The PDK used here is ASAP7 with modified .lib files: the timing, capacitance and power values were changed, while the .lef, .gds and wire RC files are unchanged. All results below are for the modified .lib, and differ from what the original PDK gives.

$ cat config.mk
export PLATFORM = asap7
export DESIGN_NAME = alu_system_controller
export DESIGN_NICKNAME = d
export VERILOG_FILES = /design/src/rtl/alu_ctrl_pkg.sv /design/src/rtl/alu_system_controller_serializer.sv /design/src/rtl/alu_system_controller.sv
export SDC_FILE = /design/constraint.sdc
export NUM_CORES = 1
export LEC_CHECK = 0
export BUFFER_PORTS_ARGS = -buffer_cell BUFx4_ASAP7_75t_R
export CAP_MARGIN = 20
export CORE_MARGIN = 1.2
export CORE_UTILIZATION = 54
export CORNER = TC
export DETAILED_ROUTE_END_ITERATION = 10
export PLACE_DENSITY = 0.86
export SLEW_MARGIN = 15
export SYNTH_ARGS = -nofsm -noshare
export SYNTH_HDL_FRONTEND = slang
export SYNTH_HIERARCHICAL = 1
export SYNTH_MINIMUM_KEEP_SIZE = 0
export SYNTH_SLANG_ARGS = --single-unit
export TC_NLDM_LIB_FILES = /design/modified/asap7sc7p5t_AO_RVT_TT_nldm_211120.lib /design/modified/asap7sc7p5t_INVBUF_RVT_TT_nldm_220122.lib /design/modified/asap7sc7p5t_OA_RVT_TT_nldm_211120.lib /design/modified/asap7sc7p5t_SIMPLE_RVT_TT_nldm_211120.lib /design/modified/asap7sc7p5t_SEQ_RVT_TT_nldm_220123.lib
$ cat constraint.sdc
# times in ps, capacitances in fF
create_clock -name clk -period 320 [get_ports clk]
set_input_delay 0 -clock clk [delete_from_list [all_inputs] [get_ports clk]]
set_output_delay 0 -clock clk [all_outputs]
set_load 5 [all_outputs]
$ cat src/rtl/alu_ctrl_pkg.sv
// -----------------------------------------------------------------------------
// alu_ctrl_pkg
// Shared types and widths for the ALU system sequencer:
//   - state_e : main sequencer states (IDLE, EXEC, FLAG, DONE, STORE)
//   - cmd_t   : one accepted operation request as held in the command register
//   - width constants for selects, function code, data, flags and bytes
// -----------------------------------------------------------------------------
package alu_ctrl_pkg;

  localparam int SEL_W  = 2;   // MuxASel / MuxBSel / MuxCSel width
  localparam int FUN_W  = 5;   // FunSel width
  localparam int DATA_W = 32;  // ALUOut / res_data width
  localparam int FLAG_W = 4;   // Flags / res_flags width
  localparam int BYTE_W = 8;   // MuxCOut / byte_data width
  localparam int NB_W   = 2;   // bytes-to-stream-minus-one width

  typedef enum logic [2:0] {
    ST_IDLE  = 3'd0,
    ST_EXEC  = 3'd1,
    ST_FLAG  = 3'd2,
    ST_DONE  = 3'd3,
    ST_STORE = 3'd4
  } state_e;

  typedef struct packed {
    logic [SEL_W-1:0] src_a;
    logic [SEL_W-1:0] src_b;
    logic [FUN_W-1:0] fun;
    logic             wf;
    logic             store;
    logic [NB_W-1:0]  nbytes;
  } cmd_t;

  localparam cmd_t CMD_RESET = '0;

  // True when the byte at position idx is the final one of a (nbytes+1)-byte run.
  function automatic logic is_last_byte(input logic [NB_W-1:0] idx,
                                        input logic [NB_W-1:0] nbytes);
    return idx == nbytes;
  endfunction

endpackage

$ cat src/rtl/alu_system_controller_serializer.sv
// -----------------------------------------------------------------------------
// alu_byte_serializer
// Walks the byte index of a captured result through 0..nbytes, one step per
// accepted byte, and flags the final byte.
// Ports:
//   clk, rst        clock, asynchronous active-low reset
//   start_i         one-cycle pulse from the sequencer that begins a run
//   nbytes_i        bytes-to-stream-minus-one, sampled on start_i
//   byte_ready_i    sink accepts the current byte
//   active_o        a byte is being offered
//   idx_o           current byte index (drives MuxCSel)
//   last_o          current byte is the final one
//   done_o          final byte accepted this cycle
// -----------------------------------------------------------------------------
module alu_byte_serializer
  import alu_ctrl_pkg::*;
(
  input  logic            clk,
  input  logic            rst,
  input  logic            start_i,
  input  logic [NB_W-1:0] nbytes_i,
  input  logic            byte_ready_i,
  output logic            active_o,
  output logic [NB_W-1:0] idx_o,
  output logic            last_o,
  output logic            done_o
);

  logic            active_q, active_d;
  logic [NB_W-1:0] idx_q, idx_d;
  logic [NB_W-1:0] nbytes_q, nbytes_d;
  logic            accept;

  assign accept   = active_q && byte_ready_i;
  assign active_o = active_q;
  assign idx_o    = idx_q;
  assign last_o   = active_q && is_last_byte(idx_q, nbytes_q);
  assign done_o   = accept && last_o;

  always_comb begin
    active_d = active_q;
    idx_d    = idx_q;
    nbytes_d = nbytes_q;
    if (start_i) begin
      active_d = 1'b1;
      idx_d    = '0;
      nbytes_d = nbytes_i;
    end else if (accept) begin
      if (last_o) begin
        // Return the index to 0 so MuxCSel rests at its idle value; this is
        // still a change caused by an accepted byte.
        active_d = 1'b0;
        idx_d    = '0;
      end else begin
        idx_d = idx_q + {{(NB_W-1){1'b0}}, 1'b1};
      end
    end
  end

  always_ff @(posedge clk or negedge rst) begin
    if (!rst) begin
      active_q <= 1'b0;
      idx_q    <= '0;
      nbytes_q <= '0;
    end else begin
      active_q <= active_d;
      idx_q    <= idx_d;
      nbytes_q <= nbytes_d;
    end
  end

endmodule

$ cat src/rtl/alu_system_controller.sv
// -----------------------------------------------------------------------------
// alu_system_controller
// Sequencer for the ALU system datapath. Accepts one request at a time,
// drives the ALU selects for a single execute cycle, captures result and
// flags, then optionally streams the result LSB-first through MuxC.
// Ports:
//   clk, rst                         clock, asynchronous active-low reset
//   req_valid / req_ready            request handshake (ready only in IDLE)
//   req_src_a, req_src_b, req_fun,
//   req_wf, req_store, req_nbytes    request fields
//   MuxASel, MuxBSel, FunSel, WF,
//   MuxCSel                          controls to the ALU system
//   ALUOut, Flags, MuxCOut           observations from the ALU system
//   res_valid, res_data, res_flags   one-cycle result report
//   byte_valid / byte_ready,
//   byte_data, byte_last             byte stream to an 8-bit sink
// -----------------------------------------------------------------------------
module alu_system_controller
  import alu_ctrl_pkg::*;
(
  input  logic              clk,
  input  logic              rst,
  input  logic              req_valid,
  output logic              req_ready,
  input  logic [SEL_W-1:0]  req_src_a,
  input  logic [SEL_W-1:0]  req_src_b,
  input  logic [FUN_W-1:0]  req_fun,
  input  logic              req_wf,
  input  logic              req_store,
  input  logic [NB_W-1:0]   req_nbytes,
  output logic [SEL_W-1:0]  MuxASel,
  output logic [SEL_W-1:0]  MuxBSel,
  output logic [FUN_W-1:0]  FunSel,
  output logic              WF,
  output logic [SEL_W-1:0]  MuxCSel,
  input  logic [DATA_W-1:0] ALUOut,
  input  logic [FLAG_W-1:0] Flags,
  input  logic [BYTE_W-1:0] MuxCOut,
  output logic              res_valid,
  output logic [DATA_W-1:0] res_data,
  output logic [FLAG_W-1:0] res_flags,
  output logic              byte_valid,
  input  logic              byte_ready,
  output logic [BYTE_W-1:0] byte_data,
  output logic              byte_last
);

  state_e            state_q, state_d;
  cmd_t              cmd_q, cmd_d;
  logic [DATA_W-1:0] res_data_q, res_data_d;
  logic [FLAG_W-1:0] res_flags_q, res_flags_d;

  logic              ser_start;
  logic              ser_active;
  logic [NB_W-1:0]   ser_idx;
  logic              ser_last;
  logic              ser_done;

  // ---------------------------------------------------------------------------
  // Next-state logic
  // ---------------------------------------------------------------------------
  always_comb begin
    state_d     = state_q;
    cmd_d       = cmd_q;
    res_data_d  = res_data_q;
    res_flags_d = res_flags_q;
    ser_start   = 1'b0;
    unique case (state_q)
      ST_IDLE: begin
        if (req_valid) begin
          cmd_d.src_a  = req_src_a;
          cmd_d.src_b  = req_src_b;
          cmd_d.fun    = req_fun;
          cmd_d.wf     = req_wf;
          cmd_d.store  = req_store;
          cmd_d.nbytes = req_nbytes;
          state_d      = ST_EXEC;
        end
      end
      ST_EXEC: begin
        // The operands are still selected from the command register, so the
        // result is captured here and later operand writes cannot disturb it.
        res_data_d = ALUOut;
        state_d    = ST_FLAG;
      end
      ST_FLAG: begin
        // The ALU flag register was written at the end of EXEC.
        res_flags_d = Flags;
        state_d     = ST_DONE;
      end
      ST_DONE: begin
        if (cmd_q.store) begin
          ser_start = 1'b1;
          state_d   = ST_STORE;
        end else begin
          state_d = ST_IDLE;
        end
      end
      ST_STORE: begin
        if (ser_done) begin
          state_d = ST_IDLE;
        end
      end
      default: state_d = ST_IDLE;
    endcase
  end

  always_ff @(posedge clk or negedge rst) begin
    if (!rst) begin
      state_q     <= ST_IDLE;
      cmd_q       <= CMD_RESET;
      res_data_q  <= '0;
      res_flags_q <= '0;
    end else begin
      state_q     <= state_d;
      cmd_q       <= cmd_d;
      res_data_q  <= res_data_d;
      res_flags_q <= res_flags_d;
    end
  end

  // ---------------------------------------------------------------------------
  // Byte streaming
  // ---------------------------------------------------------------------------
  alu_byte_serializer u_serializer (
    .clk          (clk),
    .rst          (rst),
    .start_i      (ser_start),
    .nbytes_i     (cmd_q.nbytes),
    .byte_ready_i (byte_ready),
    .active_o     (ser_active),
    .idx_o        (ser_idx),
    .last_o       (ser_last),
    .done_o       (ser_done)
  );

  // ---------------------------------------------------------------------------
  // Outputs
  // ---------------------------------------------------------------------------
  assign req_ready  = (state_q == ST_IDLE);
  assign MuxASel    = cmd_q.src_a;
  assign MuxBSel    = cmd_q.src_b;
  assign FunSel     = cmd_q.fun;
  assign WF         = (state_q == ST_EXEC) && cmd_q.wf;
  assign res_valid  = (state_q == ST_DONE);
  assign res_data   = res_data_q;
  assign res_flags  = res_flags_q;
  assign MuxCSel    = ser_idx;
  assign byte_valid = ser_active && (state_q == ST_STORE);
  assign byte_last  = ser_last && (state_q == ST_STORE);
  // Combinational pass-through: stable while stalled because MuxCSel is held.
  assign byte_data  = MuxCOut;

endmodule

$ cat asap7_excerpts/config.mk
# Excerpt of asap7/config.mk
# The design's config.mk overrides what is set with ?=.
export DONT_USE_CELLS          = *x1p*_ASAP7* *xp*_ASAP7*
export DONT_USE_CELLS          += SDF* ICG*
export IO_PLACER_H             ?= M4
export IO_PLACER_V             ?= M5
export PLACE_DENSITY ?= 0.60
export MIN_ROUTING_LAYER       ?= M2
export MIN_CLK_ROUTING_LAYER   ?= M4
export MAX_ROUTING_LAYER       ?= M7
$ cat asap7_excerpts/tech.lef
# Excerpt of asap7/lef/asap7_tech_1x_201209.lef
LAYER M1
  TYPE ROUTING ;
  DIRECTION VERTICAL ;
  PITCH 0.036 ;
  WIDTH 0.018 ;
END M1
LAYER M2
  TYPE ROUTING ;
  DIRECTION HORIZONTAL ;
  WIDTH 0.018 ;
  PITCH 0.045 0.036 ;
END M2
LAYER M3
  TYPE ROUTING ;
  DIRECTION VERTICAL ;
  PITCH 0.036 ;
  WIDTH 0.018 ;
END M3
LAYER M4
  TYPE ROUTING ;
  DIRECTION HORIZONTAL ;
  PITCH 0.048 ;
  WIDTH 0.024 ;
END M4
LAYER M5
  TYPE ROUTING ;
  DIRECTION VERTICAL ;
  PITCH 0.048 ;
  WIDTH 0.024 ;
END M5
LAYER M6
  TYPE ROUTING ;
  DIRECTION HORIZONTAL ;
  PITCH 0.064 ;
  WIDTH 0.032 ;
END M6
LAYER M7
  TYPE ROUTING ;
  DIRECTION VERTICAL ;
  PITCH 0.064 ;
  WIDTH 0.032 ;
  TYPE ROUTING ;
  DIRECTION VERTICAL ;
END M7
# Excerpt of asap7/lef/asap7sc7p5t_28_R_1x_220121a.lef
SITE asap7sc7p5t
  CLASS CORE ;
  SIZE 0.054 BY 0.270 ;
END asap7sc7p5t
$ cat asap7_excerpts/setRC.tcl
# Excerpt of asap7/setRC.tcl
# Resistance in kohm and capacitance in fF, per um of wire. Final timing uses extracted values instead.
set_layer_rc -layer M2 -resistance 4.62311E-02 -capacitance 1.84542E-01
set_layer_rc -layer M3 -resistance 3.63251E-02 -capacitance 1.53955E-01
set_layer_rc -layer M4 -resistance 2.03083E-02 -capacitance 1.89434E-01
set_layer_rc -layer M5 -resistance 1.93005E-02 -capacitance 1.71593E-01
set_layer_rc -layer M6 -resistance 1.18619E-02 -capacitance 1.76146E-01
set_layer_rc -layer M7 -resistance 1.25311E-02 -capacitance 1.47030E-01
set_wire_rc -signal -resistance 3.23151E-02 -capacitance 1.73323E-01
set_wire_rc -clock -resistance 5.13971E-02 -capacitance 1.44549E-01
$ cat asap7_excerpts/modified/cells.lib
/* modified .lib: these are not the original PDK's values */
/* An excerpt, not the whole library; the values are the modified ones that the flow read. It holds,
   for a selection of cell families, the type with the most instances after synthesis of run 1. It
   also covers part of the worst setup path after synthesis of run 1. Some of that path's arcs have
   their delay table, with only the index points near the path's slews and loads. Of an arc's
   conditions, only those that set its delay on the path are kept. Further tables are examples, with
   their first few index points only. Units and nominal conditions, the same in each file, are given
   once. Everything else is left out. */
/* /design/modified/asap7sc7p5t_AO_RVT_TT_nldm_211120.lib (modified) */
library (asap7sc7p5t_AO_RVT_TT_nldm_211120) {
  delay_model : table_lookup;
  capacitive_load_unit (1,ff);
  leakage_power_unit : "1pW";
  time_unit : "1ps";
  voltage_unit : "1V";
  nom_voltage : 0.7;
  lu_table_template (delay_template_7x7_x1) {
    variable_1 : input_net_transition;
    variable_2 : total_output_net_capacitance;
  }
  power_lut_template (power_template_7x7_x1) {
    variable_1 : input_transition_time;
    variable_2 : total_output_net_capacitance;
  }
  cell (AO21x1_ASAP7_75t_R) {
    area : 0.08748;
    pin (Y) {
      direction : output;
      function : "(A1 * A2) + (B)";
      timing () {
        related_pin : "B";
        timing_sense : positive_unate;
        timing_type : combinational;
        when : "(!A1 * A2)";
        cell_fall (delay_template_7x7_x1) {
          index_1 ("5, 10, 20");
          index_2 ("0.72, 1.44, 2.88");
          values ( \
            "23.0991, 26.4859, 32.332", \
            "24.4848, 27.872, 33.7145", \
            "27.3253, 30.6899, 36.5421" \
          );
        }
      }
    }
    pin (A1) {
      direction : input;
      capacitance : 0.700592;
    }
    pin (A2) {
      direction : input;
      capacitance : 0.718225;
    }
    pin (B) {
      direction : input;
      capacitance : 0.719129;
    }
  }
  cell (AO21x2_ASAP7_75t_R) {
    area : 0.10206;
    leakage_power () {
      value : 129.775;
    }
    pin (Y) {
      direction : output;
      function : "(A1 * A2) + (B)";
      internal_power () {
        related_pin : "B";
        when : "(!A1 * !A2)";
        rise_power (power_template_7x7_x1) {
          index_1 ("5, 10");
          index_2 ("1.44, 2.88, 5.76");
          values ( \
            "0.167307, 0.175636, 0.183095", \
            "0.163739, 0.171678, 0.179486" \
          );
        }
      }
    }
    pin (A1) {
      direction : input;
      capacitance : 0.700987;
    }
    pin (A2) {
      direction : input;
      capacitance : 0.720468;
    }
    pin (B) {
      direction : input;
      capacitance : 0.721282;
    }
  }
}
/* /design/modified/asap7sc7p5t_INVBUF_RVT_TT_nldm_220122.lib (modified) */
library (asap7sc7p5t_INVBUF_RVT_TT_nldm_211120) {
  lu_table_template (delay_template_7x7_x1) {
    variable_1 : input_net_transition;
    variable_2 : total_output_net_capacitance;
  }
  cell (BUFx2_ASAP7_75t_R) {
    area : 0.0729;
    leakage_power () {
      value : 117.326;
    }
    pin (Y) {
      direction : output;
      function : "A";
    }
    pin (A) {
      direction : input;
      capacitance : 0.560993;
    }
  }
  cell (BUFx6f_ASAP7_75t_R) {
    area : 0.1458;
    pin (Y) {
      direction : output;
      function : "A";
      timing () {
        related_pin : "A";
        timing_sense : positive_unate;
        timing_type : combinational;
        cell_fall (delay_template_7x7_x1) {
          index_1 ("20, 40");
          index_2 ("5.76, 11.52");
          values ( \
            "20.1919, 23.4322", \
            "25.458, 28.8109" \
          );
        }
      }
    }
    pin (A) {
      direction : input;
      capacitance : 1.26301;
    }
  }
  cell (INVx1_ASAP7_75t_R) {
    area : 0.04374;
    leakage_power () {
      value : 64.4601;
    }
    pin (Y) {
      direction : output;
      function : "!A";
      timing () {
        related_pin : "A";
        timing_sense : negative_unate;
        timing_type : combinational;
        cell_rise (delay_template_7x7_x1) {
          index_1 ("20, 40");
          index_2 ("2.88, 5.76");
          values ( \
            "17.1433, 26.2906", \
            "22.8712, 32.3691" \
          );
        }
      }
    }
    pin (A) {
      direction : input;
      capacitance : 0.551736;
    }
  }
}
/* /design/modified/asap7sc7p5t_OA_RVT_TT_nldm_211120.lib (modified) */
library (asap7sc7p5t_OA_RVT_TT_nldm_211120) {
  lu_table_template (delay_template_7x7_x1) {
    variable_1 : input_net_transition;
    variable_2 : total_output_net_capacitance;
  }
  cell (OA21x2_ASAP7_75t_R) {
    area : 0.10206;
    leakage_power () {
      value : 188.491;
    }
    pin (Y) {
      direction : output;
      function : "(A1 * B) + (A2 * B)";
      timing () {
        related_pin : "A1";
        timing_sense : positive_unate;
        timing_type : combinational;
        cell_rise (delay_template_7x7_x1) {
          index_1 ("5, 10, 20");
          index_2 ("1.44, 2.88, 5.76");
          values ( \
            "15.3555, 18.0403, 22.7002", \
            "16.4627, 19.1456, 23.7998", \
            "18.8725, 21.5148, 26.1771" \
          );
        }
      }
    }
    pin (A1) {
      direction : input;
      capacitance : 0.654527;
    }
    pin (A2) {
      direction : input;
      capacitance : 0.690171;
    }
    pin (B) {
      direction : input;
      capacitance : 0.675732;
    }
  }
}
/* /design/modified/asap7sc7p5t_SIMPLE_RVT_TT_nldm_211120.lib (modified) */
library (asap7sc7p5t_SIMPLE_RVT_TT_nldm_211120) {
  lu_table_template (delay_template_7x7_x1) {
    variable_1 : input_net_transition;
    variable_2 : total_output_net_capacitance;
  }
  power_lut_template (power_template_7x7_x1) {
    variable_1 : input_transition_time;
    variable_2 : total_output_net_capacitance;
  }
  cell (AND4x1_ASAP7_75t_R) {
    area : 0.10206;
    leakage_power () {
      value : 70.0171;
    }
    pin (Y) {
      direction : output;
      function : "(A * B * C * D)";
      timing () {
        related_pin : "A";
        timing_sense : positive_unate;
        timing_type : combinational;
        cell_rise (delay_template_7x7_x1) {
          index_1 ("5, 10, 20");
          index_2 ("0.72, 1.44, 2.88");
          values ( \
            "22.4538, 25.9707, 31.9222", \
            "23.4161, 26.9632, 32.8708", \
            "25.6441, 29.1573, 35.0885" \
          );
        }
      }
      internal_power () {
        related_pin : "D";
        rise_power (power_template_7x7_x1) {
          index_1 ("5, 10");
          index_2 ("0.72, 1.44");
          values ( \
            "0.099461, 0.102983", \
            "0.0963187, 0.0997419" \
          );
        }
      }
    }
    pin (A) {
      direction : input;
      capacitance : 0.618405;
    }
    pin (B) {
      direction : input;
      capacitance : 0.574622;
    }
    pin (C) {
      direction : input;
      capacitance : 0.571276;
    }
    pin (D) {
      direction : input;
      capacitance : 0.59049;
    }
  }
  cell (NAND2x1_ASAP7_75t_R) {
    area : 0.08748;
    leakage_power () {
      value : 69.339;
    }
    pin (Y) {
      direction : output;
      function : "(!A) + (!B)";
      timing () {
        related_pin : "A";
        timing_sense : negative_unate;
        timing_type : combinational;
        cell_rise (delay_template_7x7_x1) {
          index_1 ("5, 10, 20");
          index_2 ("0.72, 1.44, 2.88");
          values ( \
            "9.02808, 11.6069, 16.6368", \
            "10.5205, 13.184, 18.1971", \
            "13.7031, 16.3164, 21.3916" \
          );
        }
      }
    }
    pin (A) {
      direction : input;
      capacitance : 0.891165;
    }
    pin (B) {
      direction : input;
      capacitance : 0.891298;
    }
  }
  cell (NOR2x1_ASAP7_75t_R) {
    area : 0.08748;
    leakage_power () {
      value : 108.323;
    }
    pin (Y) {
      direction : output;
      function : "(!A * !B)";
      timing () {
        related_pin : "B";
        timing_sense : negative_unate;
        timing_type : combinational;
        cell_fall (delay_template_7x7_x1) {
          index_1 ("20, 40");
          index_2 ("0.72, 1.44, 2.88");
          values ( \
            "7.71019, 9.79051, 13.1122", \
            "10.0837, 12.9191, 17.2948" \
          );
        }
      }
    }
    pin (A) {
      direction : input;
      capacitance : 0.86117;
    }
    pin (B) {
      direction : input;
      capacitance : 0.874775;
    }
  }
  cell (OR3x1_ASAP7_75t_R) {
    area : 0.08748;
    leakage_power () {
      value : 86.9321;
    }
    pin (Y) {
      direction : output;
      function : "(A) + (B) + (C)";
    }
    pin (A) {
      direction : input;
      capacitance : 0.603339;
    }
    pin (B) {
      direction : input;
      capacitance : 0.564123;
    }
    pin (C) {
      direction : input;
      capacitance : 0.564415;
    }
  }
  cell (OR4x1_ASAP7_75t_R) {
    area : 0.10206;
    pin (Y) {
      direction : output;
      function : "(A) + (B) + (C) + (D)";
      timing () {
        related_pin : "C";
        timing_sense : positive_unate;
        timing_type : combinational;
        cell_fall (delay_template_7x7_x1) {
          index_1 ("20, 40");
          index_2 ("0.72, 1.44");
          values ( \
            "44.9003, 49.599", \
            "49.3373, 54.021" \
          );
        }
      }
    }
    pin (A) {
      direction : input;
      capacitance : 0.608098;
    }
    pin (B) {
      direction : input;
      capacitance : 0.562892;
    }
    pin (C) {
      direction : input;
      capacitance : 0.558733;
    }
    pin (D) {
      direction : input;
      capacitance : 0.578577;
    }
  }
  cell (TIEHIx1_ASAP7_75t_R) {
    area : 0.04374;
    leakage_power () {
      value : 0.675161;
    }
    pin (H) {
      direction : output;
      function : "1";
    }
  }
  cell (XOR2x2_ASAP7_75t_R) {
    area : 0.16038;
    leakage_power () {
      value : 306.298;
    }
    pin (Y) {
      direction : output;
      function : "(A * !B) + (!A * B)";
      timing () {
        related_pin : "A";
        timing_sense : positive_unate;
        timing_type : combinational;
        when : "!B";
        cell_rise (delay_template_7x7_x1) {
          index_1 ("5, 10, 20");
          index_2 ("1.44, 2.88");
          values ( \
            "13.8864, 16.2415", \
            "14.6136, 16.967", \
            "15.962, 18.3044" \
          );
        }
      }
    }
    pin (A) {
      direction : input;
      capacitance : 1.07738;
    }
    pin (B) {
      direction : input;
      capacitance : 1.13728;
    }
  }
}
/* /design/modified/asap7sc7p5t_SEQ_RVT_TT_nldm_220123.lib (modified) */
library (asap7sc7p5t_SEQ_RVT_TT_nldm_220123) {
  lu_table_template (delay_template_7x7) {
    variable_1 : input_net_transition;
    variable_2 : total_output_net_capacitance;
  }
  power_lut_template (passive_power_template_7x1) {
    variable_1 : input_transition_time;
  }
  cell (DFFASRHQNx1_ASAP7_75t_R) {
    area : 0.37908;
    leakage_power () {
      value : 187.561;
    }
    pin (QN) {
      direction : output;
      function : "IQN";
      timing () {
        related_pin : "CLK";
        timing_sense : non_unate;
        timing_type : rising_edge;
        cell_fall (delay_template_7x7) {
          index_1 ("5, 10");
          index_2 ("0.72, 1.44");
          values ( \
            "41.853, 46.5064", \
            "43.2222, 47.8863" \
          );
        }
      }
    }
    pin (CLK) {
      direction : input;
      capacitance : 0.398093;
      internal_power () {
        when : "(!D * !RESETN * !SETN * !QN)";
        rise_power (passive_power_template_7x1) {
          index_1 ("5, 10, 20");
          values ( \
            "0.307066, 0.303724, 0.298112" \
          );
        }
      }
    }
    pin (D) {
      direction : input;
      capacitance : 0.483044;
    }
    pin (RESETN) {
      direction : input;
      capacitance : 0.636219;
    }
    pin (SETN) {
      direction : input;
      capacitance : 0.928327;
    }
    ff (IQN,IQNN) {
      clear : "!SETN";
      clocked_on : "CLK";
      next_state : "!D";
      preset : "!RESETN";
    }
  }
}
Results with the modified .lib:
==> Yosys cells after proc, flatten, opt, wreduce, memory -nomap -nowiden <==
Index checks and enable logic that the tools add are counted.
{ "totals": {"wordCells": 44, "ff_bits": 57} }
{ "op_classes": {"n_eq_ne": 7, "add_sub_neg": 1, "reduce_logical": 12, "muxes": 12} }
{ "op_table": {"columns": ["cell", "n"], "rows": [
  ["$pmux W3 S5", 1],
  ["$mux W3", 3],
  ["$eq A3 B2 Y1 const B", 2],
  ["$logic_and A1 B1 Y1", 6],
  ["$mux W2", 3],
  ["$reduce_and A2 Y1", 3],
  ["$mux W1", 5],
  ["$ne A2 B2 Y1 const B", 2],
  ["$reduce_bool A2 Y1", 2],
  ["$eq A3 B1 Y1 const B", 1],
  ["$eq A3 B3 Y1 const B", 1],
  ["$logic_not A3 Y1", 1],
  ["$add A2 B1 Y2 const B", 1],
  ["$eq A2 B2 Y1", 1]
]} }

==> Depth between registers and ports, before layout <==
Gate-level depths: netlist of run 1.
{ "depth": {"ltp_word": 5, "ltp_mapped": 6, "depth_no_buf": 5} }

==> Hierarchy <==
Netlist of run 1, hierarchy kept.
{ "by_module_without_submodules": {"columns": ["module", "n_inst", "area_each_um2", "cells_per_inst"], "rows": [
  ["alu_system_controller", 1, 36.086, 253],
  ["alu_byte_serializer", 1, 4.345, 30]
]} }

==> Worst setup path after synthesis of run 1 <==
Ideal clock, no wire load.
{ "synth_path": {"path_type": "register to register", "start": "reg state_q[1]", "end": "reg u_serializer.nbytes_q[1]", "synth_period_minus_slack_ps": 202.8, "stages_incl_launch_ff": 7, "required_time_ps": 313.0, "t_arrival_ps": 195.8, "path_slack_ps": 117.2, "path_cell_list": "DFFASRHQNx1 -> BUFx6f -> BUFx2 -> OR4x1 -> INVx1 -> NOR2x1 -> AO21x1"} }
{ "synth_between": {"elab_chain_cells": 2} }
{ "synth_rtl": {"columns": ["item", "line_no", "rtl"], "rows": [
  ["start: declaration", "alu_system_controller.sv:48", "state_e state_q, state_d;"],
  ["start signal: assignment", "alu_system_controller.sv:115", "state_q <= state_d;"],
  ["$eq A3 B2 Y1", "alu_system_controller.sv:68", "unique case (state_q)"],
  ["$mux W1", "alu_system_controller.sv:68", null],
  ["net ser_start", "alu_system_controller.sv:53", "logic ser_start;"],
  ["end signal: assignment", "alu_system_controller_serializer.sv:68", "nbytes_q <= nbytes_d;"],
  ["end: declaration", "alu_system_controller_serializer.sv:31", "logic [NB_W-1:0] nbytes_q, nbytes_d;"]
]} }
The timed path passes the listed nets, and every way through them passes these cells.
A chain may end at the register's enable or synchronous reset.

==> Worst setup path after layout of run 1 <==
{ "layout_path": {"start": "reg state_q[0]", "end": "out WF"} }
{ "layout_between": {"elab_chain_cells": 2} }
{ "layout_rtl": {"columns": ["item", "line_no", "rtl"], "rows": [
  ["$eq A3 B1 Y1", "alu_system_controller.sv:144", "assign WF = (state_q == ST_EXEC) && cmd_q.wf;"],
  ["$logic_and A1 B1 Y1", "alu_system_controller.sv:144", null],
  ["end: declaration", "alu_system_controller.sv:34", "output logic WF,"]
]} }
No other way between the ends.

==> Use of the excerpt's cells after synthesis of run 1 <==
{ "synth_cell_usage": {"columns": ["lib_cell", "n", "area_um2"], "rows": [
  ["DFFASRHQNx1", 57, 21.608],
  ["INVx1", 53, 2.318],
  ["AND4x1", 35, 3.572],
  ["AO21x2", 29, 2.960],
  ["BUFx2", 28, 2.041],
  ["AO21x1", 20, 1.750],
  ["NOR2x1", 17, 1.487],
  ["OR3x1", 6, 0.525],
  ["BUFx6f", 5, 0.729],
  ["OA21x2", 4, 0.408],
  ["OR4x1", 4, 0.408],
  ["XOR2x2", 3, 0.481],
  ["NAND2x1", 2, 0.175],
  ["TIEHIx1", 2, 0.087],
  ["types not in the excerpt (10)", 18, 1.881],
  ["total", 283, 40.430]
]} }

==> Slew, load and delay along the worst setup path after synthesis of run 1 <==
Ideal clock, no wire load.
{ "synth_path_start": {"path_type": "register to register", "launch_clock_arrival_ps": 0.0} }
{ "synth_arcs": {"columns": ["lib_cell", "pins", "edge_in_out", "input_transition_ps", "fanout", "load_cap_fF", "arc_delay_ps", "t_out_ps"], "rows": [
  ["DFFASRHQNx1", "CLK to QN", "rise to fall", 0.0, 1, 1.26, 44.0, 44.0],
  ["BUFx6f", "A to Y", "fall to fall", 20.9, 8, 6.00, 20.6, 64.6],
  ["BUFx2", "A to Y", "fall to fall", 10.1, 10, 6.63, 25.8, 90.3],
  ["OR4x1", "C to Y", "fall to fall", 22.8, 2, 1.41, 50.0, 140.3],
  ["INVx1", "A to Y", "fall to rise", 21.8, 6, 4.41, 22.6, 162.9],
  ["NOR2x1", "B to Y", "rise to fall", 34.2, 1, 0.72, 9.4, 172.3],
  ["AO21x1", "B to Y", "fall to fall", 10.5, 1, 0.48, 23.5, 195.8]
]} }
{ "synth_path_end": {"t_arrival_ps": 195.8, "required_time_ps": 313.0, "path_slack_ps": 117.2} }

Results with the modified .lib:
==> flow_summary.toml, run 1 <==
[drt]
drt-pass1-iter-count = 4
wl_per_cell_microns = 1.751
drt-vias-per-instance = 6.022
via_count = 3342
finalWirelength_microns = 972
drc = 0
drt_iter0_markers = 87
postRouteAntennaNets = 0

[layout]
n_antenna_cell = 0
layout_commonest_cell = "BUFx4"
area_growth_pct = 45.94
drive_gt1_share_pct = 48.28
nNetsFinal = 550
layout_common_cells = "104 x BUFx4, 77 x BUFx2, 57 x DFFASRHQNx1, 57 x TIEHIx1, 54 x INVx1"
final_cells = 555
n_fill_cell = 322
final_area_sq_um = 59.01

[yosys]
post_synth_num_cell_types = 24
yosysWarnings = 33
ys.flop_type = "DFFASRHQNx1"
avgSynthCellArea_sq_um = 0.1429
syn_area_sq_um = 40.43
yosys-top-cells-area = "DFFASRHQNx1 53%, AND4x1 8.8%, AO21x2 7.3%, INVx1 5.7%, BUFx2 5.0%"
yosysTopAreaCellShare_pct = 53.44
synth_seq_cells = 57
async_reset_ff_share_pct = 100.0
synth_top_area_cell = "DFFASRHQNx1"
yosysSeqAreaShare_pct = 53.44
netlist_instances = 283

[timing]
whs_ps = 0.1010
period_needed_ps = 275.1
period_share_pct = 85.95
fmax_mhz = 3636
fin_skew_ps = 4.365
relSlewSlack_pct = 37.25
finalHoldViolCount = 0
rsz0062_at_grt = "no"
finalSetupViolCount = 0
worst_pin_slew_ps = 200.8
setup_tns_ps = 0
slew_violations = 0

[hold_path]
hp-start = "MuxCOut[4]"
min_path_cells = 0
holdPathEnd = "byte_data[4]"
worstHoldPathType = "in -> out"

[clock_network]
tritoncts = "built"
cts_inserted_buffers = 9
post-cts-setup-buffers = 0
clockRootBuffer = "BUFx2"
clock_latency_ps = 50
htreeDepth = 3
path_clk_slew_ps = 21
cts_sinks = 57
clk_path_buf_depth = 2

[floorplan]
pin_count = 121
rows = 31
core_area_sq_um = 71.86
die_w_microns = 11.05
start_util_pct = 56.26
die_area_sq_um = 122.1
fp.dieH_microns = 11.05

[worst_setup_path]
crit_required_ps = 320
critPathCaptureType = "output port"
crit_arrival_ps = 275
crit_path_max_fanout = 33
r2r-end = "res_data[4]"
crit_type = "reg -> out"
reg2reg_slack_ps = 70
cp_slowest_stage_delay_ps = 107
slowest_stage = "OR3x2"
crit_chain = "OR3x2 -> NOR2x1 -> BUFx4"
rr_worst_depth = 2
regToRegStartpoint = "state_q[0]"
setup.worst_path.start_class = "register"

[place]
dp_cells = 472
port-buffer-count = 104
dpl_cell_area_sq_um = 52.63
routabilityCongestion = 0.5491
dpl.hpwl_microns = 632.2

[global_route]
grt_pass1_wl_microns = 1571
first_global_vias = 3274
overflow = 0
grt_max_degree = 58
grt.total_usage_pct = 9.960

[job]
cap_violations = 0

[power]
powerDensity_nw_per_um2 = 5202
power.total_w = 0.0003070
irDropWorstVdd_mv = 1.563
cellLeakagePower_nw = 46.51

[status]
status = "complete, no violations"
[critical path, delay by kind of cell (launching register included)]
family | cells | cell delay [ps]
DFF | 1 | 72
buffers and inverters | 1 | 28
and+or+nand+nor | 2 | 123
[state kept, by name, indices dropped and copies added, names as in the netlist]
register	count
FunSel	5
MuxASel	2
MuxBSel	2
cmd_q	4
res_data	32
res_flags	4
state_q	3
u_serializer/active_o	1
u_serializer/idx_o	2
u_serializer/nbytes_q	2
[how the worst max path moves through the flow]
stage,depth (start not counted),slack [ps],end,startpoint
2_1_floorplan,6,117,u_serializer/nbytes_q[1],state_q[1]
3_3_place_gp,2,82,res_data[15],state_q[0]
3_5_place_dp,2,80,res_data[14],state_q[0]
4_1_cts,3,43,WF,state_q[0]
5_1_grt,3,30,WF,state_q[0]
6_report,3,45,WF,state_q[0]
[cell type report]
cell class,instances,area (sq um),area share [%]
clock inverter,2,0.1166,0.1977
sequential,57,21.61,36.62
tie,57,2.493,4.225
clock buffer,13,1.298,2.199
multi-input combinational,131,13.12,22.24
tap,62,1.808,3.064
timing repair buffer,176,15.98,27.08
inverter,57,2.581,4.374
[through the flow]
| step | worst slack (ps) | utilization (%) |
|---|---|---|
| floorplan | 117.2 | - |
| global placement | 81.63 | 73.24 |
| detailed placement | 80.03 | 73.24 |
| CTS | 42.52 | 82.00 |
| global route | 29.87 | 82.11 |
| finish | 44.95 | 82.11 |
[logic make-up after synthesis]
kind of cell	after synthesis	synth area share, %
buffers and inverters	93	13.88
and+or+nand+nor	71	16.95
DFF	57	53.44
AOI/OAI and AO/OA	55	13.52
xor gates and xnor gates	5	1.983
other	2	0.2164
[Yosys cell counts, drive strengths merged (3+ instances only)]
library cell / number
AND4: 37
OR4: 4
BUF: 36
AND3: 3
OR3: 7
DFFASRHQN: 57
NOR2: 17
XOR2: 3
INV: 57
OA21: 4
AO21: 49
[layer usage]
metal | vias up | wire length, microns | part of all wire (%) | track usage [%]
M7 | - | 0 | 0 | 0
M6 | 0 | 0 | 0 | 0.05192
M5 | 2 | 56 | 5.8 | 4.399
M4 | 78 | 112 | 12 | 3.497
M3 | 287 | 475 | 49 | 20.10
M2 | 1715 | 327 | 34 | 20.94
M1 | 1260 | - | - | -
[report_power, final]
part | switching (W) | internal [W] | total [W]
clock network | 0.0000684 | 0.0000543 | 0.000123
registers | 0 | 0.000148 | 0.000148
logic | 0.0000157 | 0.0000205 | 0.0000362
[what timing repair did]
item,CTS,global route
hold buffers,67,1
gates resized for setup,0,0
setup endpoints to repair,0,0
hold endpoints to repair,109,1
Power figures use the tool's default switching activity.
==> run 2, diff against run 1 <==
--- a/config.mk
+++ b/config.mk
@@ -5,13 +5,14 @@
 export SDC_FILE = /design/constraint.sdc
 export NUM_CORES = 1
 export LEC_CHECK = 0
+export ABC_AREA = 1
 export BUFFER_PORTS_ARGS = -buffer_cell BUFx4_ASAP7_75t_R
 export CAP_MARGIN = 20
 export CORE_MARGIN = 1.2
-export CORE_UTILIZATION = 54
+export CORE_UTILIZATION = 58
 export CORNER = TC
 export DETAILED_ROUTE_END_ITERATION = 10
-export PLACE_DENSITY = 0.86
+export PLACE_DENSITY = 0.88
 export SLEW_MARGIN = 15
 export SYNTH_ARGS = -nofsm -noshare
 export SYNTH_HDL_FRONTEND = slang
Results with the modified .lib:
==> run 2 against run 1 <==
Against the previous run: setup slack better by 10 ps; area after synthesis rose by 33%; combinational power increased to 31 times the previous value; global-route usage is 0.26 points lower; flip-flop and latch count unchanged; register-to-register slack worse by 6 ps; critical endpoint unchanged; largest power group is now combinational logic.
==> flow_summary.toml, run 2 <==
[yosys]
async_reset_ff_share_pct = 100.0
yosys-top-cells-area = "DFFASRHQNx1 40%, NOR2x2 23%, NOR3x1 16%, INVx1 4.7%, NOR2x1 4.1%"
avgSynthCellArea_sq_um = 0.1596
synth_common_cells = "84 x NOR2x2, 58 x INVx1, 57 x DFFASRHQNx1, 53 x NOR3x1, 25 x NOR2x1"
yosysWarnings = 33
yosysTopAreaCellShare_pct = 40.16
yosysSeqAreaShare_pct = 40.16
synth_seq_cells = 57
post_synth_num_cell_types = 24
synth_top_area_cell = "DFFASRHQNx1"
ys.flop_type = "DFFASRHQNx1"
syn_area_sq_um = 53.80
netlist_instances = 337
yosysMostFrequentCell = "NOR2x2"

[power]
cellLeakagePower_nw = 53.84
powerDensity_nw_per_um2 = 22010
power.total_w = 0.001729
irDropWorstVdd_mv = 7.733

[timing]
relSlewSlack_pct = 39.03
setup_tns_ps = 0
worst_pin_slew_ps = 195.1
fmax_mhz = 3775
period_share_pct = 82.78
whs_ps = 0.1062
rsz0062_at_grt = "no"
slew_violations = 0
finalHoldViolCount = 0
finalSetupViolCount = 0
period_needed_ps = 264.9
fin_skew_ps = 4.522

[clock_network]
clk_path_buf_depth = 2
cts_sinks = 57
clock_latency_ps = 52
tritoncts = "built"
clockRootBuffer = "BUFx2"
cts_inserted_buffers = 9
path_clk_slew_ps = 21
htreeDepth = 3
ctsResizeCount = 0

[hold_path]
worstHoldPathType = "in -> out"
min_path_cells = 0
hp-start = "MuxCOut[7]"
holdPathEnd = "byte_data[7]"

[layout]
n_antenna_cell = 0
nNetsFinal = 693
area_growth_pct = 46.02
layout_commonest_cell = "BUFx2"
drive_gt1_share_pct = 58.87
layout_common_cells = "162 x BUFx2, 104 x BUFx4, 84 x NOR2x2"
largest_reg_flops = 32
final_cells = 707

[worst_setup_path]
slowest_stage = "DFFASRHQNx1"
crit_type = "reg -> out"
crit_arrival_ps = 265
rr_worst_depth = 6
crit_buf_inv = 2
cp_slowest_stage_delay_ps = 79
reg2reg_slack_ps = 64
r2r-end = "cmd_q[0]"
crit_chain = "INVx3 -> NAND2x2 -> NOR2x2 -> AND2x2 -> BUFx4"
setup.worst_path.start_class = "register"
critPathCaptureType = "output port"
crit_family = "simple AND/OR/NAND/NOR gates"
crit_required_ps = 320
crit_path_max_fanout = 19
regToRegStartpoint = "state_q[1]"

[floorplan]
die_w_microns = 12.03
core_area_sq_um = 90.32
start_util_pct = 59.56
pin_count = 121
die_area_sq_um = 144.7
rows = 35
fp.dieH_microns = 12.03

[global_route]
grt_pass1_wl_microns = 1841
grt_max_degree = 58
grt.total_usage_pct = 9.700
first_global_vias = 3900
overflow = 0

[drt]
drt_iter0_markers = 46
drt-vias-per-instance = 5.566
wl_per_cell_microns = 1.738
postRouteAntennaNets = 0
drt-m2-wl_microns = 389
drt-pass1-iter-count = 3
drc = 0
via_count = 3935
route.m4.wl_microns = 123
route.m3.wl_microns = 663
finalWirelength_microns = 1229

[place]
dpl.hpwl_microns = 730.5
routabilityCongestion = 0.5222
port-buffer-count = 104
dp_cells = 538

[job]
cap_violations = 0

[status]
status = "complete, no violations"
-- run 2: cell types whose count changed in the layout (fill, tap and decap cells not counted), sizes merged, moves of 4 or more --
| cell | previous run | this run |
|---|---|---|
| AO21 | 49 | 2 |
| NAND2 | 2 | 6 |
| OR4 | 4 | 0 |
| NOR2 | 17 | 109 |
| NOR3 | 0 | 54 |
| OA21 | 4 | 0 |
| OR3 | 7 | 0 |
| BUF | 189 | 276 |
| INV | 59 | 65 |
| AND4 | 37 | 2 |
-- run 2: where the power goes --
part,switching (W),internal (W)
combinational,0.000660,0.000459
clock,0.0000726,0.0000602
sequential,0.0000473,0.000430
-- run 2: area by class of cell --
cell class | instances | area, sq um
inverter | 63 | 2.887
multi-input combinational | 182 | 25.73
timing repair buffer | 262 | 22.26
clock buffer | 14 | 1.443
tie | 57 | 2.493
tap | 70 | 2.041
clock inverter | 2 | 0.08748
fill | 333 | 11.77
sequential | 57 | 21.61
-- run 2: logic make-up (layout without fill, tap and decap cells) --
| group | Yosys count | in the layout | share of synthesized area [%] |
|---|---|---|---|
| buffers and inverters | 96 | 341 | 11.84 |
| flip-flops | 57 | 57 | 40.16 |
| XOR/XNOR | 4 | 4 | 1.247 |
| other | 2 | 57 | 0.1626 |
| AND/OR/NAND/NOR | 173 | 173 | 45.56 |
| AO/OA/AOI/OAI | 5 | 5 | 1.030 |
-- run 2: metal layers --
metal | GRT usage (%) | vias up
M1 | - | 1508
M2 | 18.72 | 2110
M3 | 21.05 | 248
M4 | 3.813 | 65
M5 | 3.568 | 4
M6 | 0.08518 | 0
M7 | 0 | -
-- run 2: what timing repair did --
action	CTS	global route
endpoints found under the hold margin	110	16
setup buffers	0	0
hold buffers	113	40
-- run 2: metrics by stage --
step,setup slack [ps],util [%],cell area [sq um]
6_report,55.11,86.97,78.56
4_1_cts,60.23,83.75,75.64
2_1_floorplan,126.4,-,56.21
3_3_place_gp,90.24,72.93,65.87
3_5_place_dp,83.43,72.93,65.87
5_1_grt,43.25,86.97,78.56
-- run 2: worst max-delay path by stage --
stage	from	to	slack, ps	cells after the start
after floorplan	state_q[2]	u_serializer/idx_o[1]	126	9
after global placement	state_q[1]	FunSel[1]	90	6
after detailed placement	state_q[1]	cmd_q[0]	83	6
after CTS	state_q[0]	WF	60	5
after global routing	state_q[0]	WF	43	5
final	state_q[0]	WF	55	5
==> run 3, diff against run 2 <==
--- a/config.mk
+++ b/config.mk
@@ -9,10 +9,10 @@
 export BUFFER_PORTS_ARGS = -buffer_cell BUFx4_ASAP7_75t_R
 export CAP_MARGIN = 20
 export CORE_MARGIN = 1.2
-export CORE_UTILIZATION = 58
+export CORE_UTILIZATION = 54
 export CORNER = TC
 export DETAILED_ROUTE_END_ITERATION = 10
-export PLACE_DENSITY = 0.88
+export PLACE_DENSITY = 0.83
 export SLEW_MARGIN = 15
 export SYNTH_ARGS = -nofsm -noshare
 export SYNTH_HDL_FRONTEND = slang
==> constraint.sdc (replaced) <==
# times in ps, capacitances in fF
create_clock -name clk -period 260 [get_ports clk]
set_input_delay 0 -clock clk [delete_from_list [all_inputs] [get_ports clk]]
set_output_delay 0 -clock clk [all_outputs]
set_load 5 [all_outputs]
Results with the modified .lib:
==> run 3 against run 2 <==
Against the previous run: sequential share of layout area is 0.14 points lower; flip-flop and latch count stayed put; first-iteration DRC count shrank 52%; global-route usage is 0.62 points lower; register-to-register slack lost 21 ps; setup slack worse by 38 ps; critical path depth fell by 1; combinational power increased by 24%; final cell count is 0.71% higher; wire length is 3.2% lower.
==> flow_summary.toml, run 3 (synthesized netlist as in run 2, its figures left out) <==
[status]
status = "complete, no violations"

[clock_network]
clockRootBuffer = "BUFx2"
htreeDepth = 3
cts_sinks = 57
cts_inserted_buffers = 9
clk_path_buf_depth = 2
postCtsHoldBufs = 114
post-cts-setup-buffers = 0
tritoncts = "built"
clock_latency_ps = 51
ctsResizeCount = 0
path_clk_slew_ps = 25

[floorplan]
core_area_sq_um = 96.58
pin_count = 121
fp.dieH_microns = 12.38
start_util_pct = 55.71
rows = 36
die_w_microns = 12.38
die_area_sq_um = 153.3

[power]
sw_frac_of_total_pct = 44.91
p_switching_w = 0.0009551
pwr-share-clk_pct = 7.5
p_int_w = 0.001171
irDropWorstVdd_mv = 9.832
powerDensity_nw_per_um2 = 26940
cellLeakagePower_nw = 54.29
power_frac_seq_pct = 27.3
combPwrFrac_pct = 65.2

[place]
port-buffer-count = 104
dpl_cell_area_sq_um = 66.31
routabilityCongestion = 0.5182
dpl.hpwl_microns = 704.3

[drt]
drt_iter0_markers = 22
via_count = 3851
route.m4.wl_microns = 116
finalWirelength_microns = 1190
drt-vias-per-instance = 5.409
wl_per_cell_microns = 1.671
drt-pass1-iter-count = 3
drt-m2-wl_microns = 375
drc = 0
route.m3.wl_microns = 649
postRouteAntennaNets = 0

[worst_setup_path]
r2r-end = "res_data[9]"
setup.worst_path.start_class = "register"
critPathCaptureType = "output port"
reg2reg_slack_ps = 43
crit_arrival_ps = 243
regToRegStartpoint = "state_q[1]"
crit_start = "state_q[1]"
crit_required_ps = 260
crit_path_max_fanout = 15
endpoint = "WF"
crit_type = "reg -> out"
rr_worst_depth = 5

[timing]
relSlewSlack_pct = 26.78
slew_violations = 0
period_share_pct = 93.60
finalSetupViolCount = 0
period_needed_ps = 243.4
whs_ps = 0.1029
worst_pin_slew_ps = 234.3
rsz0062_at_grt = "no"
finalHoldViolCount = 0
setup_tns_ps = 0
fin_skew_ps = 5.162
fmax_mhz = 4109

[hold_path]
worstHoldPathType = "in -> out"

[job]
cap_violations = 0

[global_route]
overflow = 0
grt.total_usage_pct = 9.083
first_global_vias = 3782
grt_pass1_wl_microns = 1774
grt_max_degree = 58

[layout]
drive_gt1_share_pct = 59.06
n_antenna_cell = 0
largest_reg_flops = 32
final_area_sq_um = 78.95
layout_common_cells = "162 x BUFx2, 104 x BUFx4, 84 x NOR2x2"
layout_commonest_cell = "BUFx2"
area_growth_pct = 46.75
nNetsFinal = 696
run 3: cell type report:
class | instances | area [sq um]
clock buffers | 13 | 1.327
clock inverters | 3 | 0.1604
fillers | 381 | 17.63
inverters | 63 | 2.887
multi-input cells | 182 | 25.73
flip-flops and latches | 57 | 21.61
well taps | 72 | 2.100
tie cells | 57 | 2.493
repair buffers | 265 | 22.64
run 3: worst min path at each step:
stage          startpoint      endpoint  slack [ps]  cells after the start
2_1_floorplan         rst     FunSel[0]         -17                      0
3_3_place_gp   MuxCOut[1]  byte_data[1]         0.1                      0
3_5_place_dp   MuxCOut[1]  byte_data[1]         0.1                      0
4_1_cts            req_wf      cmd_q[3]         -30                      3
5_1_grt        MuxCOut[6]  byte_data[6]         0.1                      0
6_report       MuxCOut[6]  byte_data[6]         0.1                      0
run 3: power by group through the flow:
stage               logic, W  clock network [W]  registers, W
global route         0.00144           0.000166      0.000588
global placement     0.00129                  0      0.000587
finish               0.00139           0.000159      0.000581
CTS                  0.00136           0.000158      0.000580
floorplan            0.00112                  0      0.000580
detailed placement   0.00131                  0      0.000589
run 3: worst max-delay path, stage by stage, from the launching register on:
cell	delay, ps
DFFASRHQNx1	55
INVx2	34
NOR2x2	40
AND2x2	31
BUFx4	26
run 3: per-layer routing:
| layer | track usage (%) | vias to the layer above |
|---|---|---|
| M1 | - | 1515 |
| M2 | 17.64 | 2061 |
| M3 | 20.44 | 208 |
| M4 | 3.223 | 63 |
| M5 | 2.675 | 4 |
| M6 | 0.08278 | 0 |
| M7 | 0 | - |
run 3: metrics by stage:
stage | utilization, % | cells | worst slack [ps] | power [W]
finish | 81.75 | 712 | 16.65 | 0.002127
global route | 81.75 | 712 | 4.733 | 0.002197
CTS | 78.80 | 673 | 14.65 | 0.002100
detailed placement | 68.66 | 543 | 57.12 | 0.001895
global placement | 68.66 | 543 | 61.31 | 0.001880
floorplan | - | 392 | 66.38 | 0.001697
